This run uses the ASAP7 PDK with modified .lib files. The gates' delay, capacitance and power values were changed, so the results differ from those of the original ASAP7. The other PDK files (.lef, .gds, wire RC) are unchanged.

===== config.mk =====
export PLATFORM = asap7
export DESIGN_NAME = alu_result_buffer
export DESIGN_NICKNAME = d
export VERILOG_FILES = /design/src/rtl/alu_result_buffer.sv
export SDC_FILE = /design/constraint.sdc
export NUM_CORES = 1
export LEC_CHECK = 0
export BUFFER_PORTS_ARGS = -buffer_cell BUFx4_ASAP7_75t_R
export CAP_MARGIN = 20
export CORE_ASPECT_RATIO = 1.5
export CORE_MARGIN = 0.75
export CORE_UTILIZATION = 45
export CORNER = WC
export CTS_CLUSTER_SIZE = 16
export DETAILED_ROUTE_END_ITERATION = 10
export PLACE_DENSITY_LB_ADDON = 0.2
export SLEW_MARGIN = 20
export SYNTH_ARGS = -nofsm -noshare
export SYNTH_HDL_FRONTEND = slang
export SYNTH_SLANG_ARGS = --single-unit
export WC_NLDM_LIB_FILES = /design/modified/asap7sc7p5t_AO_RVT_SS_nldm_211120.lib /design/modified/asap7sc7p5t_INVBUF_RVT_SS_nldm_220122.lib /design/modified/asap7sc7p5t_OA_RVT_SS_nldm_211120.lib /design/modified/asap7sc7p5t_SIMPLE_RVT_SS_nldm_211120.lib /design/modified/asap7sc7p5t_SEQ_RVT_SS_nldm_220123.lib

===== constraint.sdc =====
# times in ps, capacitances in fF
create_clock -name clk -period 670 [get_ports clk]
set_input_delay 100.5 -clock clk [delete_from_list [all_inputs] [get_ports clk]]
set_output_delay 100.5 -clock clk [all_outputs]
set_load 2 [all_outputs]

===== src/rtl/alu_result_buffer.sv =====
// alu_result_buffer
// -----------------
// Sits after the ALU. It captures every result the ALU presents, holds it in a
// small FIFO and hands it to a consumer. The ALU cannot be stalled, so a result
// that arrives while the FIFO is full, with no pop in the same cycle, is
// discarded.
//
// Optional feature: define ALU_RESULT_BUF_STATS_EN to build the saturating drop
// and carry counters. When the macro is undefined, drop_cnt and carry_cnt are
// tied to zero. The port list is the same in both builds.
//
// Parameters
//   WIDTH  ALU operand width. Results are WIDTH+1 bits; bit WIDTH is the carry.
//   DEPTH  Number of FIFO entries. Must be a power of two, 2 or greater.
//   LVL_W  Width of the occupancy output.
//
// Ports
//   clk            in   rising-edge clock
//   rst            in   asynchronous, active-high reset
//   res_in         in   ALU result (WIDTH+1 bits)
//   res_in_valid   in   res_in is valid in this cycle
//   res_out        out  head-of-FIFO result; 0 while empty
//   res_out_valid  out  FIFO is non-empty
//   res_out_ready  in   consumer takes the head entry
//   level          out  occupied entries, 0..DEPTH
//   full / empty   out  level == DEPTH / level == 0
//   drop_cnt       out  results discarded while full (saturating)
//   carry_cnt      out  accepted results with the carry bit set (saturating)
//
// Handshake
//   A pop happens on a rising edge where res_out_valid && res_out_ready.
//   The input side has no ready signal. A push happens when res_in_valid is
//   high and the FIFO is not full, or when a pop frees a slot in the same
//   cycle. Otherwise a valid result is dropped. All outputs come from
//   registers, so there is no combinational path from any input to any output.
module alu_result_buffer #(
  parameter int WIDTH = 6,
  parameter int DEPTH = 4,
  parameter int LVL_W = $clog2(DEPTH + 1)
) (
  input  logic             clk,
  input  logic             rst,
  input  logic [WIDTH:0]   res_in,
  input  logic             res_in_valid,
  output logic [WIDTH:0]   res_out,
  output logic             res_out_valid,
  input  logic             res_out_ready,
  output logic [LVL_W-1:0] level,
  output logic             full,
  output logic             empty,
  output logic [15:0]      drop_cnt,
  output logic [15:0]      carry_cnt
);

  localparam int PTR_W = $clog2(DEPTH);

  // Storage is not reset; only the pointers and occupancy define what is valid.
  logic [WIDTH:0]   r_mem [DEPTH];
  logic [PTR_W-1:0] r_wr_ptr;
  logic [PTR_W-1:0] r_rd_ptr;
  logic [LVL_W-1:0] r_level;

  logic w_full;
  logic w_empty;
  logic w_pop;
  logic w_push;
  logic w_drop;

  assign w_full  = (r_level == LVL_W'(DEPTH));
  assign w_empty = (r_level == '0);
  // While empty, res_out_ready has no effect.
  assign w_pop   = !w_empty && res_out_ready;
  // A pop in the same cycle frees a slot, so a full FIFO still accepts a push.
  assign w_push  = res_in_valid && (!w_full || w_pop);
  assign w_drop  = res_in_valid && w_full && !w_pop;

  always_ff @(posedge clk) begin
    if (w_push) begin
      r_mem[r_wr_ptr] <= res_in;
    end
  end

  // Each pointer is PTR_W bits wide and DEPTH is a power of two, so the
  // pointers wrap from DEPTH-1 to 0 on their own.
  always_ff @(posedge clk or posedge rst) begin
    if (rst) begin
      r_wr_ptr <= '0;
      r_rd_ptr <= '0;
      r_level  <= '0;
    end else begin
      if (w_push) begin
        r_wr_ptr <= r_wr_ptr + PTR_W'(1);
      end
      if (w_pop) begin
        r_rd_ptr <= r_rd_ptr + PTR_W'(1);
      end
      if (w_push && !w_pop) begin
        r_level <= r_level + LVL_W'(1);
      end else if (w_pop && !w_push) begin
        r_level <= r_level - LVL_W'(1);
      end
    end
  end

  assign res_out       = w_empty ? '0 : r_mem[r_rd_ptr];
  assign res_out_valid = !w_empty;
  assign level         = r_level;
  assign full          = w_full;
  assign empty         = w_empty;

`ifdef ALU_RESULT_BUF_STATS_EN
  logic [15:0] r_drop_cnt;
  logic [15:0] r_carry_cnt;

  // Both counters stop at 16'hFFFF instead of wrapping.
  always_ff @(posedge clk or posedge rst) begin
    if (rst) begin
      r_drop_cnt  <= '0;
      r_carry_cnt <= '0;
    end else begin
      if (w_drop && (r_drop_cnt != 16'hFFFF)) begin
        r_drop_cnt <= r_drop_cnt + 16'd1;
      end
      // Only accepted results count; dropped results never reach carry_cnt.
      if (w_push && res_in[WIDTH] && (r_carry_cnt != 16'hFFFF)) begin
        r_carry_cnt <= r_carry_cnt + 16'd1;
      end
    end
  end

  assign drop_cnt  = r_drop_cnt;
  assign carry_cnt = r_carry_cnt;
`else
  assign drop_cnt  = 16'h0000;
  assign carry_cnt = 16'h0000;
`endif

endmodule


===== asap7_excerpts/config.mk =====
# Some lines of asap7/config.mk
# The design's config.mk overrides what is set with ?=.
export DONT_USE_CELLS          = *x1p*_ASAP7* *xp*_ASAP7*
export DONT_USE_CELLS          += SDF* ICG*
export PLACE_DENSITY ?= 0.60
export MIN_ROUTING_LAYER       ?= M2
export MIN_CLK_ROUTING_LAYER   ?= M4
export MAX_ROUTING_LAYER       ?= M7

===== asap7_excerpts/tech.lef =====
# Some lines of asap7/lef/asap7_tech_1x_201209.lef
LAYER M1
  TYPE ROUTING ;
  DIRECTION VERTICAL ;
  PITCH 0.036 ;
  WIDTH 0.018 ;
END M1
LAYER M2
  TYPE ROUTING ;
  DIRECTION HORIZONTAL ;
  WIDTH 0.018 ;
  PITCH 0.045 0.036 ;
END M2
LAYER M3
  TYPE ROUTING ;
  DIRECTION VERTICAL ;
  PITCH 0.036 ;
  WIDTH 0.018 ;
END M3
LAYER M4
  TYPE ROUTING ;
  DIRECTION HORIZONTAL ;
  PITCH 0.048 ;
  WIDTH 0.024 ;
END M4
LAYER M5
  TYPE ROUTING ;
  DIRECTION VERTICAL ;
  PITCH 0.048 ;
  WIDTH 0.024 ;
END M5
LAYER M6
  TYPE ROUTING ;
  DIRECTION HORIZONTAL ;
  PITCH 0.064 ;
  WIDTH 0.032 ;
END M6
LAYER M7
  TYPE ROUTING ;
  DIRECTION VERTICAL ;
  PITCH 0.064 ;
  WIDTH 0.032 ;
  TYPE ROUTING ;
  DIRECTION VERTICAL ;
END M7
# Some lines of asap7/lef/asap7sc7p5t_28_R_1x_220121a.lef
SITE asap7sc7p5t
  CLASS CORE ;
  SIZE 0.054 BY 0.270 ;
END asap7sc7p5t

===== asap7_excerpts/setRC.tcl =====
# Some lines of asap7/setRC.tcl
# kohm/um and fF/um, for estimates until the routed wires are extracted.
set_layer_rc -layer M2 -resistance 4.62311E-02 -capacitance 1.84542E-01
set_layer_rc -layer M3 -resistance 3.63251E-02 -capacitance 1.53955E-01
set_layer_rc -layer M4 -resistance 2.03083E-02 -capacitance 1.89434E-01
set_layer_rc -layer M5 -resistance 1.93005E-02 -capacitance 1.71593E-01
set_layer_rc -layer M6 -resistance 1.18619E-02 -capacitance 1.76146E-01
set_layer_rc -layer M7 -resistance 1.25311E-02 -capacitance 1.47030E-01
set_wire_rc -signal -resistance 3.23151E-02 -capacitance 1.73323E-01
set_wire_rc -clock -resistance 5.13971E-02 -capacitance 1.44549E-01

===== asap7_excerpts/modified/cells.lib =====
/* Modified .lib (not the original ASAP7 values) */
/* Excerpt of the modified library that the flow read. Cells: for some kinds of gate, the type with
   the most total area after synthesis (run 1). It also covers part of the worst setup path after
   synthesis (run 1). Some of that path's arcs have their delay table, with only the index points
   near the path's slews and loads. Of an arc's conditions, only those that set its delay on the
   path are kept. Further tables are examples, with their first few index points only. All files
   have the units and conditions of the first. Other cells, attributes and tables are omitted. */
/* /design/modified/asap7sc7p5t_AO_RVT_SS_nldm_211120.lib (modified) */
library (asap7sc7p5t_AO_RVT_SS_nldm_211120) {
  delay_model : table_lookup;
  capacitive_load_unit (1,ff);
  leakage_power_unit : "1pW";
  time_unit : "1ps";
  voltage_unit : "1V";
  input_threshold_pct_fall : 50;
  input_threshold_pct_rise : 50;
  nom_voltage : 0.63;
  output_threshold_pct_fall : 50;
  output_threshold_pct_rise : 50;
  slew_lower_threshold_pct_fall : 10;
  slew_lower_threshold_pct_rise : 10;
  slew_upper_threshold_pct_fall : 90;
  slew_upper_threshold_pct_rise : 90;
  lu_table_template (delay_template_7x7_x1) {
    variable_1 : input_net_transition;
    variable_2 : total_output_net_capacitance;
  }
  cell (AO21x1_ASAP7_75t_R) {
    area : 0.08748;
    leakage_power () {
      value : 3861.28;
    }
    pin (Y) {
      direction : output;
      function : "(A1 * A2) + (B)";
      max_capacitance : 46.08;
      timing () {
        related_pin : "A1";
        timing_sense : positive_unate;
        timing_type : combinational;
        cell_rise (delay_template_7x7_x1) {
          index_1 ("5, 10");
          index_2 ("0.72, 1.44");
          values ( \
            "32.8707, 39.8654", \
            "34.5528, 41.5517" \
          );
        }
      }
    }
    pin (A1) {
      direction : input;
      capacitance : 0.442475;
    }
    pin (A2) {
      direction : input;
      capacitance : 0.454297;
    }
    pin (B) {
      direction : input;
      capacitance : 0.455061;
    }
  }
}
/* /design/modified/asap7sc7p5t_INVBUF_RVT_SS_nldm_220122.lib (modified) */
library (asap7sc7p5t_INVBUF_RVT_SS_nldm_211120) {
  lu_table_template (delay_template_7x7_x1) {
    variable_1 : input_net_transition;
    variable_2 : total_output_net_capacitance;
  }
  power_lut_template (power_template_7x7_x1) {
    variable_1 : input_transition_time;
    variable_2 : total_output_net_capacitance;
  }
  cell (BUFx2_ASAP7_75t_R) {
    area : 0.0729;
    leakage_power () {
      value : 4846.76;
    }
    pin (Y) {
      direction : output;
      function : "A";
      max_capacitance : 92.16;
      timing () {
        related_pin : "A";
        timing_sense : positive_unate;
        timing_type : combinational;
        cell_rise (delay_template_7x7_x1) {
          index_1 ("20, 40");
          index_2 ("2.88, 5.76, 11.52");
          values ( \
            "47.48, 60.5339, 85.7655", \
            "56.6945, 69.7604, 94.8788" \
          );
        }
      }
      internal_power () {
        related_pin : "A";
        rise_power (power_template_7x7_x1) {
          index_1 ("5, 10");
          index_2 ("1.44, 2.88");
          values ( \
            "0.105439, 0.110242", \
            "0.103982, 0.108623" \
          );
        }
      }
    }
    pin (A) {
      direction : input;
      capacitance : 0.562215;
    }
  }
  cell (INVx1_ASAP7_75t_R) {
    area : 0.04374;
    leakage_power () {
      value : 1626.46;
    }
    pin (Y) {
      direction : output;
      function : "!A";
      max_capacitance : 46.08;
      timing () {
        related_pin : "A";
        timing_sense : negative_unate;
        timing_type : combinational;
        cell_rise (delay_template_7x7_x1) {
          index_1 ("5, 10");
          index_2 ("0.72, 1.44, 2.88");
          values ( \
            "9.73731, 14.3308, 23.4011", \
            "11.4714, 16.0966, 25.1773" \
          );
        }
      }
    }
    pin (A) {
      direction : input;
      capacitance : 0.561403;
    }
  }
}
/* /design/modified/asap7sc7p5t_OA_RVT_SS_nldm_211120.lib (modified) */
library (asap7sc7p5t_OA_RVT_SS_nldm_211120) {
  lu_table_template (delay_template_7x7_x1) {
    variable_1 : input_net_transition;
    variable_2 : total_output_net_capacitance;
  }
  cell (OA211x2_ASAP7_75t_R) {
    area : 0.11664;
    leakage_power () {
      value : 5634.25;
    }
    pin (Y) {
      direction : output;
      function : "(A1 * B * C) + (A2 * B * C)";
      max_capacitance : 92.16;
    }
    pin (A1) {
      direction : input;
      capacitance : 0.38464;
    }
    pin (A2) {
      direction : input;
      capacitance : 0.409193;
    }
    pin (B) {
      direction : input;
      capacitance : 0.310201;
    }
    pin (C) {
      direction : input;
      capacitance : 0.318883;
    }
  }
  cell (OA21x2_ASAP7_75t_R) {
    area : 0.10206;
    pin (Y) {
      direction : output;
      function : "(A1 * B) + (A2 * B)";
      max_capacitance : 92.16;
      timing () {
        related_pin : "B";
        timing_sense : positive_unate;
        timing_type : combinational;
        when : "(A1 * !A2)";
        cell_rise (delay_template_7x7_x1) {
          index_1 ("40, 80");
          index_2 ("1.44, 2.88");
          values ( \
            "49.8325, 57.0126", \
            "60.0676, 67.457" \
          );
        }
      }
    }
    pin (A1) {
      direction : input;
      capacitance : 0.436054;
    }
    pin (A2) {
      direction : input;
      capacitance : 0.461485;
    }
    pin (B) {
      direction : input;
      capacitance : 0.451867;
    }
  }
}
/* /design/modified/asap7sc7p5t_SIMPLE_RVT_SS_nldm_211120.lib (modified) */
library (asap7sc7p5t_SIMPLE_RVT_SS_nldm_211120) {
  lu_table_template (delay_template_7x7_x1) {
    variable_1 : input_net_transition;
    variable_2 : total_output_net_capacitance;
  }
  power_lut_template (power_template_7x7_x1) {
    variable_1 : input_transition_time;
    variable_2 : total_output_net_capacitance;
  }
  cell (AND3x1_ASAP7_75t_R) {
    area : 0.08748;
    leakage_power () {
      value : 2457.71;
    }
    pin (Y) {
      direction : output;
      function : "(A * B * C)";
      max_capacitance : 46.08;
      timing () {
        related_pin : "A";
        timing_sense : positive_unate;
        timing_type : combinational;
        cell_rise (delay_template_7x7_x1) {
          index_1 ("5, 10, 20");
          index_2 ("0.72, 1.44");
          values ( \
            "43.3664, 51.2554", \
            "45.0034, 52.8458", \
            "48.7556, 56.6212" \
          );
        }
      }
    }
    pin (A) {
      direction : input;
      capacitance : 0.460881;
    }
    pin (B) {
      direction : input;
      capacitance : 0.429352;
    }
    pin (C) {
      direction : input;
      capacitance : 0.428688;
    }
  }
  cell (NAND2x1_ASAP7_75t_R) {
    area : 0.08748;
    leakage_power () {
      value : 2559.95;
    }
    pin (Y) {
      direction : output;
      function : "(!A) + (!B)";
      max_capacitance : 46.08;
      internal_power () {
        related_pin : "B";
        rise_power (power_template_7x7_x1) {
          index_1 ("5, 10");
          index_2 ("0.72, 1.44");
          values ( \
            "0.130061, 0.134129", \
            "0.124719, 0.129813" \
          );
        }
      }
    }
    pin (A) {
      direction : input;
      capacitance : 0.989642;
    }
    pin (B) {
      direction : input;
      capacitance : 0.989155;
    }
  }
  cell (NAND2x2_ASAP7_75t_R) {
    area : 0.1458;
    pin (Y) {
      direction : output;
      function : "(!A) + (!B)";
      max_capacitance : 92.16;
      timing () {
        related_pin : "A";
        timing_sense : negative_unate;
        timing_type : combinational;
        cell_rise (delay_template_7x7_x1) {
          index_1 ("80, 160");
          index_2 ("2.88, 5.76");
          values ( \
            "64.3188, 82.5114", \
            "87.5131, 112.242" \
          );
        }
      }
    }
    pin (A) {
      direction : input;
      capacitance : 1.91661;
    }
    pin (B) {
      direction : input;
      capacitance : 2.04472;
    }
  }
  cell (NOR2x1_ASAP7_75t_R) {
    area : 0.08748;
    leakage_power () {
      value : 3097.29;
    }
    pin (Y) {
      direction : output;
      function : "(!A * !B)";
      max_capacitance : 46.08;
      timing () {
        related_pin : "A";
        timing_sense : negative_unate;
        timing_type : combinational;
        cell_rise (delay_template_7x7_x1) {
          index_1 ("5, 10");
          index_2 ("0.72, 1.44, 2.88");
          values ( \
            "13.8053, 18.4089, 27.5156", \
            "15.421, 20.0588, 29.2029" \
          );
        }
      }
    }
    pin (A) {
      direction : input;
      capacitance : 1.08124;
    }
    pin (B) {
      direction : input;
      capacitance : 1.099;
    }
  }
  cell (OR2x2_ASAP7_75t_R) {
    area : 0.08748;
    pin (Y) {
      direction : output;
      function : "(A) + (B)";
      max_capacitance : 92.16;
      timing () {
        related_pin : "B";
        timing_sense : positive_unate;
        timing_type : combinational;
        cell_rise (delay_template_7x7_x1) {
          index_1 ("80, 160");
          index_2 ("1.44, 2.88");
          values ( \
            "67.7173, 75.4817", \
            "88.4178, 96.6004" \
          );
        }
      }
    }
    pin (A) {
      direction : input;
      capacitance : 0.392618;
    }
    pin (B) {
      direction : input;
      capacitance : 0.404061;
    }
  }
  cell (OR2x6_ASAP7_75t_R) {
    area : 0.17496;
    leakage_power () {
      value : 8740.42;
    }
    pin (Y) {
      direction : output;
      function : "(A) + (B)";
      max_capacitance : 184.32;
    }
    pin (A) {
      direction : input;
      capacitance : 0.787974;
    }
    pin (B) {
      direction : input;
      capacitance : 0.776099;
    }
  }
  cell (TIEHIx1_ASAP7_75t_R) {
    area : 0.04374;
    leakage_power () {
      value : 2.93415;
    }
    pin (H) {
      direction : output;
      function : "1";
    }
  }
  cell (XNOR2x2_ASAP7_75t_R) {
    area : 0.16038;
    leakage_power () {
      value : 7150.31;
    }
    pin (Y) {
      direction : output;
      function : "(A * B) + (!A * !B)";
      max_capacitance : 92.16;
      timing () {
        related_pin : "A";
        timing_sense : positive_unate;
        timing_type : combinational;
        when : "B";
        cell_rise (delay_template_7x7_x1) {
          index_1 ("5, 10, 20");
          index_2 ("1.44, 2.88");
          values ( \
            "32.8704, 38.9367", \
            "34.2346, 40.303", \
            "36.9232, 42.9805" \
          );
        }
      }
    }
    pin (A) {
      direction : input;
      capacitance : 1.00143;
    }
    pin (B) {
      direction : input;
      capacitance : 0.953258;
    }
  }
}
/* /design/modified/asap7sc7p5t_SEQ_RVT_SS_nldm_220123.lib (modified) */
library (asap7sc7p5t_SEQ_RVT_SS_nldm_220123) {
  lu_table_template (delay_template_7x7) {
    variable_1 : input_net_transition;
    variable_2 : total_output_net_capacitance;
  }
  power_lut_template (passive_power_template_7x1) {
    variable_1 : input_transition_time;
  }
  cell (DFFASRHQNx1_ASAP7_75t_R) {
    area : 0.37908;
    pin (QN) {
      direction : output;
      function : "IQN";
      max_capacitance : 46.08;
      timing () {
        related_pin : "CLK";
        timing_sense : non_unate;
        timing_type : rising_edge;
        cell_fall (delay_template_7x7) {
          index_1 ("5, 10");
          index_2 ("2.88, 5.76");
          values ( \
            "121.556, 145.599", \
            "123.727, 147.755" \
          );
        }
      }
    }
    pin (CLK) {
      direction : input;
      capacitance : 0.425302;
    }
    pin (D) {
      direction : input;
      capacitance : 0.517255;
    }
    pin (RESETN) {
      direction : input;
      capacitance : 0.689944;
    }
    pin (SETN) {
      direction : input;
      capacitance : 1.00588;
    }
    ff (IQN,IQNN) {
      clear : "!SETN";
      clocked_on : "CLK";
      next_state : "!D";
      preset : "!RESETN";
    }
  }
  cell (DFFHQNx1_ASAP7_75t_R) {
    area : 0.2916;
    leakage_power () {
      value : 8279.87;
    }
    pin (QN) {
      direction : output;
      function : "IQN";
      max_capacitance : 46.08;
    }
    pin (CLK) {
      direction : input;
      capacitance : 0.437705;
      internal_power () {
        when : "(!D * !QN)";
        fall_power (passive_power_template_7x1) {
          index_1 ("5, 10, 20");
          values ( \
            "0.302372, 0.300963, 0.298218" \
          );
        }
      }
    }
    pin (D) {
      direction : input;
      capacitance : 0.514231;
    }
    ff (IQN,IQNN) {
      clocked_on : "CLK";
      next_state : "!D";
    }
  }
}

The following results are with the modified .lib, not the original.
== The excerpt's cells in the synthesized netlist (run 1) ==
Cells by type
  DFFHQNx1: count 28, area 8.165 sq um
  BUFx2: count 42, area 3.062 sq um
  DFFASRHQNx1: count 7, area 2.654 sq um
  NAND2x1: count 23, area 2.012 sq um
  OA211x2: count 17, area 1.983 sq um
  AO21x1: count 21, area 1.837 sq um
  OA21x2: count 17, area 1.735 sq um
  AND3x1: count 17, area 1.487 sq um
  INVx1: count 24, area 1.050 sq um
  XNOR2x2: count 4, area 0.642 sq um
  NAND2x2: count 2, area 0.292 sq um
  NOR2x1: count 3, area 0.262 sq um
  OR2x6: count 1, area 0.175 sq um
  OR2x2: count 1, area 0.087 sq um
  TIEHIx1: count 1, area 0.044 sq um
  other types (12): count 26, area 3.018 sq um
  all cells: count 234, area 28.504 sq um

== Cell delays on the worst setup path before layout (run 1) ==
OpenSTA, ideal clock, no wires.
Start of the path
  path type: reg-to-output
  clock arrival at the launching flip-flop: 0.0 ps
Arc by arc
  DFFASRHQNx1: pins CLK to QN, transitions rise to fall, slew at the input 0.0 ps, output load 4.72 fF, arc delay 134.8 ps, arrival at the output 134.8 ps
  NAND2x2: pins A to Y, transitions fall to rise, slew at the input 90.5 ps, output load 3.57 fF, arc delay 72.0 ps, arrival at the output 206.7 ps
  OR2x2: pins B to Y, transitions rise to rise, slew at the input 80.7 ps, output load 0.99 fF, arc delay 65.5 ps, arrival at the output 272.2 ps
  BUFx2: pins A to Y, transitions rise to rise, slew at the input 23.6 ps, output load 6.49 fF, arc delay 65.4 ps, arrival at the output 337.6 ps
  OA21x2: pins B to Y, transitions rise to rise, slew at the input 69.4 ps, output load 2.00 fF, arc delay 60.2 ps, arrival at the output 397.8 ps
End of the path
  data arrival time: 397.8 ps
  required time: 569.5 ps
  setup slack: 171.7 ps

The following results are with the modified .lib, not the original.
==> summary.txt, run 1 <==
Worst setup path
  • Buf/Inv on CP: 2
  • CP startpoint: r_rd_ptr[0]
  • Max FO, Critical Path: 9
  • Endpoint class of the critical path: output pin
  • Crit-path cells: INVx1 > OA211x2 > OA21x2 > BUFx4
  • Worst EP required: 570 ps
  • Worst path slowest cell: DFFASRHQNx1
  • Worst path depth: 4
  • R2R depth: 4
  • Top delay family on crit path: flip-flops
  • Startpoint Class: flop
  • Reg2Reg Launch Point: level[2]
  • WP data arrival: 541 ps
  • Critical path class: flop to output pin
  • Largest stage delay, worst path: 157 ps

Timing
  • Fin crit period: 641 ps
  • Hold slack: 11.1 ps
  • Slew Limit Fails: 0
  • Rel. slew slack: 53.5%
  • Max Freq: 1560 MHz
  • Setup_tns: 0 ps
  • Worst Max-Slew Pin Slew: 149 ps
  • Final setup vio count: 0
  • Clk_skew: 11.2 ps
  • RSZ-0062 raised after global routing: false
  • Tcrit/Tclk final: 95.7%
  • Fin. Hold Viols: 0
  • Final WS setup: 28.7 ps

Yosys
  • Sequential element share of the synthesized area: 38.0%
  • #FFs+latches synth: 35
  • Syn avg cell area: 0.122 um^2
  • Synthesized netlist cell count: 234
  • Synth cell types: 27
  • Mapped Area: 28.5 um^2
  • Synth Warn #: 1

Floorplan
  • Std-Cell Rows: 35
  • IO Count: 56
  • DIE AREA: 90.0 um^2
  • Chip Height: 11.2 um
  • Starting Density: 46.5%
  • Die W: 8.00 um
  • Standard cell core area: 61.2 um^2

Global route
  • Vias in the first global route: 1843
  • Gr ovfl total: 0
  • Largest net degree at the start of global routing: 23
  • GR Util All Layers: 6.91%
  • First-pass GRT wire length: 800 um

Cells and area
  • Most frequent cells in the layout: TIELOx1 (32), DFFHQNx1 (28), INVx1 (24)
  • Area Overhead vs Synth: 12.9%
  • Fraction of layout cells with a size suffix above 1: 32.7%
  • # diodes: 0
  • Post-layout util: 52.6%
  • Layout Nets: 273
  • Most common cell after layout, fill and taps aside: TIELOx1

Route
  • WL per Instance: 1.46 um
  • Routed vias: 1891
  • Final wirelength: 487 um
  • # DRC: 0
  • Final ANT Viol Nets: 0
  • Routed vias/inst: 5.68
  • Drt pass-1 iters: 2
  • DR iter-0 viols: 54

Placement
  • HPWL after DPL: 360 um
  • Gpl congestion: 0.487
  • Pre-CTS WS: 123 ps
  • Number of port buffers: 23

Clock tree
  • Clk Latency, worst-skew pair: 111 ps
  • CTS Buf Count: 5
  • CTS Sinks: 35
  • CTS tree: built
  • CTS Root Cell: BUFx2
  • Clk pin slew, worst setup/hold paths: 68 ps
  • Longest Clk Path Bufs: 2
  • CTS H-tree lvls: 2

Pwr
  • Leakage power: 793 nW
  • Total Power: 0.000241 W
  • VDD IR max: 1350 uV
  • Power per cell area: 7470 nW/um^2

Min path
  • Hold crit path type: input port to asynchronous set/reset pin

Job
  • Max Cap Viol: 0

Run status
  • Status: finished clean
==> sequential cells by signal, indices dropped and copies added (netlist names) <==
| name | count |
|---|---|
| r_rd_ptr | 2 |
| level | 3 |
| r_mem | 28 |
| r_wr_ptr | 2 |
==> timing repair <==
action                                  CTS  global route
endpoints found under the setup margin    7             5
setup buffers                             2             0
resized for setup                         0             1
hold buffers                              0             0
==> logic make-up after synthesis <==
kind of cell	share of synthesized area (%)
xor+xnor	2.25
buf+inv	17.0
simple gates	17.2
other cells	0.307
compound gates	25.3
flops	38.0
==> routing by layer <==
| layer | routed length, um | share of wire, % | global-route usage, % |
|---|---|---|---|
| M7 | 0 | 0 | 0 |
| M6 | 0 | 0 | 0 |
| M5 | 25 | 5.1 | 2.93 |
| M4 | 38 | 7.8 | 2.52 |
| M3 | 254 | 52 | 15.2 |
| M2 | 169 | 35 | 13.0 |
==> cell type report <==
type	count	area (um^2)
fillers	377	29.0
multi-input cells	126	12.8
flip-flops and latches	35	10.8
repair buffers	31	3.00
well taps	70	2.04
tie cells	39	1.71
inverters	24	1.05
clock buffers	7	0.744
clock inverters	1	0.0729
==> path summary, 6_finish.rpt <==
kind,to,slack [ps]
worst max-delay path,res_out[1],29
worst min-delay path,level[2],11
worst max register to register,r_mem[3][5],138
worst min register to register,r_mem[2][5],115
max in group asynchronous,r_wr_ptr[1],616
min in group clk,r_mem[0][6],43
==> synth_stat cells <==
library cell  instances  area share [%]
OR3x1                 2            0.61
OR2x6                 1            0.61
AO221x1               2             1.0
NAND2x1              23             7.1
DFFHQNx1             28              29
BUFx6f                2             1.0
AO21x2                2            0.72
BUFx2                42              11
NAND2x2               2             1.0
OR5x2                 1            0.46
DFFASRHQNx1           7             9.3
TIEHIx1               1            0.15
AND2x2                2            0.61
NOR2x1                3            0.92
AND4x1                1            0.36
OAI21x1               2            0.82
TIELOx1               1            0.15
BUFx12f               1            0.92
AO21x1               21             6.4
AOI21x1               8             3.3
OR2x2                 1            0.31
XNOR2x2               4             2.3
OA21x2               17             6.1
AND3x1               17             5.2
OA211x2              17             7.0
BUFx3                 2            0.61
INVx1                24             3.7
==> power breakdown <==
group	switching [W]	internal, W
clock network	0.0000164	0.0000117
logic	0.0000703	0.0000634
registers	0.0000167	0.0000612
==> stage by stage <==
stage	instances	area, um^2
after detailed placement	323	31.2
final	333	32.2
after global routing	333	32.2
after global placement	321	31.0
after floorplan	271	30.1
after CTS	333	32.2
No activity file was read; power rests on OpenSTA's default activity.
==> run 2, diff against run 1 <==
- clock period: 670 -> 810 ps (I/O delays scaled with it)
The following results are with the modified .lib, not the original.
==> summary.txt, run 2 (same netlist as run 1, synthesis figures left out) <==
Clock tree
  • CTS Root Cell: BUFx2 (unchanged)
  • Clk Latency, worst-skew pair: 109 ps (was 111 ps)
  • Longest Clk Path Bufs: 2 (unchanged)
  • Post CTS Setup Buffer Count: 0 (was 2)
  • Clk pin slew, worst setup/hold paths: 65 ps (was 68 ps)
  • CTS Sinks: 35 (unchanged)
  • CTS H-tree lvls: 2 (unchanged)
  • CTS tree: built (unchanged)
  • # resized after CTS: 0 (unchanged)
  • Hold_buf cts: 0 (unchanged)
  • CTS Buf Count: 5 (unchanged)

Floorplan
  • Starting Density: 46.5% (unchanged)
  • Die W: 8.00 um (unchanged)
  • IO Count: 56 (unchanged)
  • Standard cell core area: 61.2 um^2 (unchanged)
  • Std-Cell Rows: 35 (unchanged)
  • DIE AREA: 90.0 um^2 (unchanged)
  • Chip Height: 11.2 um (unchanged)

Cells and area
  • Max reg flops: 28 (unchanged)
  • Most common cell after layout, fill and taps aside: TIELOx1 (unchanged)
  • Most frequent cells in the layout: TIELOx1 (32), DFFHQNx1 (28), INVx1 (25) (was TIELOx1 (32), DFFHQNx1 (28), INVx1 (24))
  • Fraction of layout cells with a size suffix above 1: 31.0% (was 32.7%)
  • Area Overhead vs Synth: 11.4% (was 12.9%)
  • Layout Nets: 268 (was 273)
  • Fillcell total: 366 (was 377)
  • # diodes: 0 (unchanged)
  • Cell area after layout: 31.7 um^2 (was 32.2 um^2)
  • Top reg by flops: r_mem (unchanged)

Route
  • Final ANT Viol Nets: 0 (unchanged)
  • WL M2: 170 um (was 169 um)
  • Routed vias/inst: 5.86 (was 5.68)
  • Routed wl M4: 42 um (was 38 um)
  • M3 wire len: 257 um (was 254 um)
  • Routed vias: 1921 (was 1891)
  • WL per Instance: 1.52 um (was 1.46 um)
  • DR iter-0 viols: 35 (was 54)
  • Top sig layer: M5 (unchanged)
  • # DRC: 0 (unchanged)
  • Drt pass-1 iters: 4 (was 2)
  • Final wirelength: 497 um (was 487 um)

Pwr
  • Power per cell area: 6180 nW/um^2 (was 7470 nW/um^2)
  • VDD IR max: 1240 uV (was 1350 uV)
  • Leakage power: 776 nW (was 793 nW)

Timing
  • Slew Limit Fails: 0 (unchanged)
  • Final setup vio count: 0 (unchanged)
  • Fin crit period: 737 ps
  • Tcrit/Tclk final: 91.0%
  • Fin. Hold Viols: 0 (unchanged)
  • Setup_tns: 0 ps (unchanged)
  • RSZ-0062 raised after global routing: false (unchanged)
  • Max Freq: 1360 MHz
  • Rel. slew slack: 36.4% (was 53.5%)
  • Worst Max-Slew Pin Slew: 204 ps (was 149 ps)
  • Clk_skew: 9.19 ps (was 11.2 ps)

Placement
  • Gpl congestion: 0.489 (was 0.487)
  • Area after DPL: 31.0 um^2 (was 31.2 um^2)
  • HPWL after DPL: 365 um (was 360 um)
  • Number of port buffers: 23 (unchanged)

Run status
  • Status: finished clean (unchanged)

Worst setup path
  • Max FO, Critical Path: 21 (was 9)
  • Buf/Inv on CP: 2 (unchanged)
  • Endpoint class of the critical path: output pin (unchanged)
  • Largest stage delay, worst path: 171 ps (was 157 ps)
  • Reg2Reg Launch Point: r_wr_ptr[1] (was level[2])
  • Worst EP required: 689 ps (was 570 ps)
  • Top delay family on crit path: buffers and inverters (was flip-flops)
  • CP startpoint: r_rd_ptr[1] (was r_rd_ptr[0])
  • WP data arrival: 616 ps (was 541 ps)
  • Critical path class: flop to output pin (unchanged)
  • Crit-path cells: BUFx3 > NAND2x1 > OA211x2 > OA21x2 > BUFx4 (was INVx1 > OA211x2 > OA21x2 > BUFx4)
  • Startpoint Class: flop (unchanged)
  • Worst path slowest cell: DFFASRHQNx1 (unchanged)

Job
  • Max Cap Viol: 0 (unchanged)

Global route
  • Largest net degree at the start of global routing: 22 (was 23)
  • First-pass GRT wire length: 822 um (was 800 um)
  • Gr ovfl total: 0 (unchanged)
  • Vias in the first global route: 1912 (was 1843)
  • GR Util All Layers: 7.10% (was 6.91%)

Min path
  • Hold crit path type: input port to asynchronous set/reset pin (unchanged)
==> run 2: cell types whose count changed in the layout (fill, tap and decap cells not counted), sizes merged <==
cell,change
BUF,-5
==> run 2: final timing paths <==
path	to	slack [ps]	depth (start not counted)
max in group asynchronous	r_wr_ptr[1]	738	2
setup reg to reg	r_mem[2][1]	235	3
hold reg to reg	r_mem[2][6]	115	2
hold / removal	level[0]	32	2
min in group clk	r_mem[0][5]	69	2
setup / recovery	res_out[4]	73	5
==> run 2: per-layer routing <==
metal  GRT usage (%)  vias to the layer above
M1                 -                      749
M2              12.6                     1025
M3              16.1                      111
M4              2.52                       36
M5              3.22                        0
M6                 0                        0
M7                 0                        -
==> run 2: per-stage QoR <==
| stage | cells | utilization, % | hold WS, ps | worst slack [ps] | total power [W] |
|---|---|---|---|---|---|
| after global placement | 318 | 50.3 | 116 | 208 | 0.000174 |
| after detailed placement | 320 | 50.6 | 116 | 205 | 0.000176 |
| final | 328 | 51.8 | 32.4 | 72.9 | 0.000196 |
| after CTS | 328 | 51.8 | 32.9 | 71.1 | 0.000197 |
| after floorplan | 271 | - | 109 | 291 | 0.000155 |
| after global routing | 328 | 51.8 | 27.1 | 46.7 | 0.000206 |
==> run 2: cell type report <==
class | count | area [um^2] | share of cell area (%)
multi-input cells | 126 | 12.8 | 40.2
well taps | 70 | 2.04 | 6.43
clock buffers | 7 | 0.714 | 2.25
tie cells | 39 | 1.71 | 5.37
flip-flops and latches | 35 | 10.8 | 34.1
repair buffers | 26 | 2.61 | 8.22
clock inverters | 1 | 0.0437 | 0.138
inverters | 24 | 1.05 | 3.31
==> run 2: power breakdown <==
| part | total (W) | internal [W] | switching (W) |
|---|---|---|---|
| logic | 0.000105 | 0.0000508 | 0.0000534 |
| clock network | 0.0000218 | 0.00000890 | 0.0000129 |
| registers | 0.0000695 | 0.0000506 | 0.0000187 |
==> run 2: worst register-to-register path: cells and delay by family (launching register included) <==
kind / cells / stage delay, ps
and+or+nand+nor: 1 / 147
DFF: 1 / 198
AOI/OAI and AO/OA: 1 / 73
buffers and inverters: 1 / 134
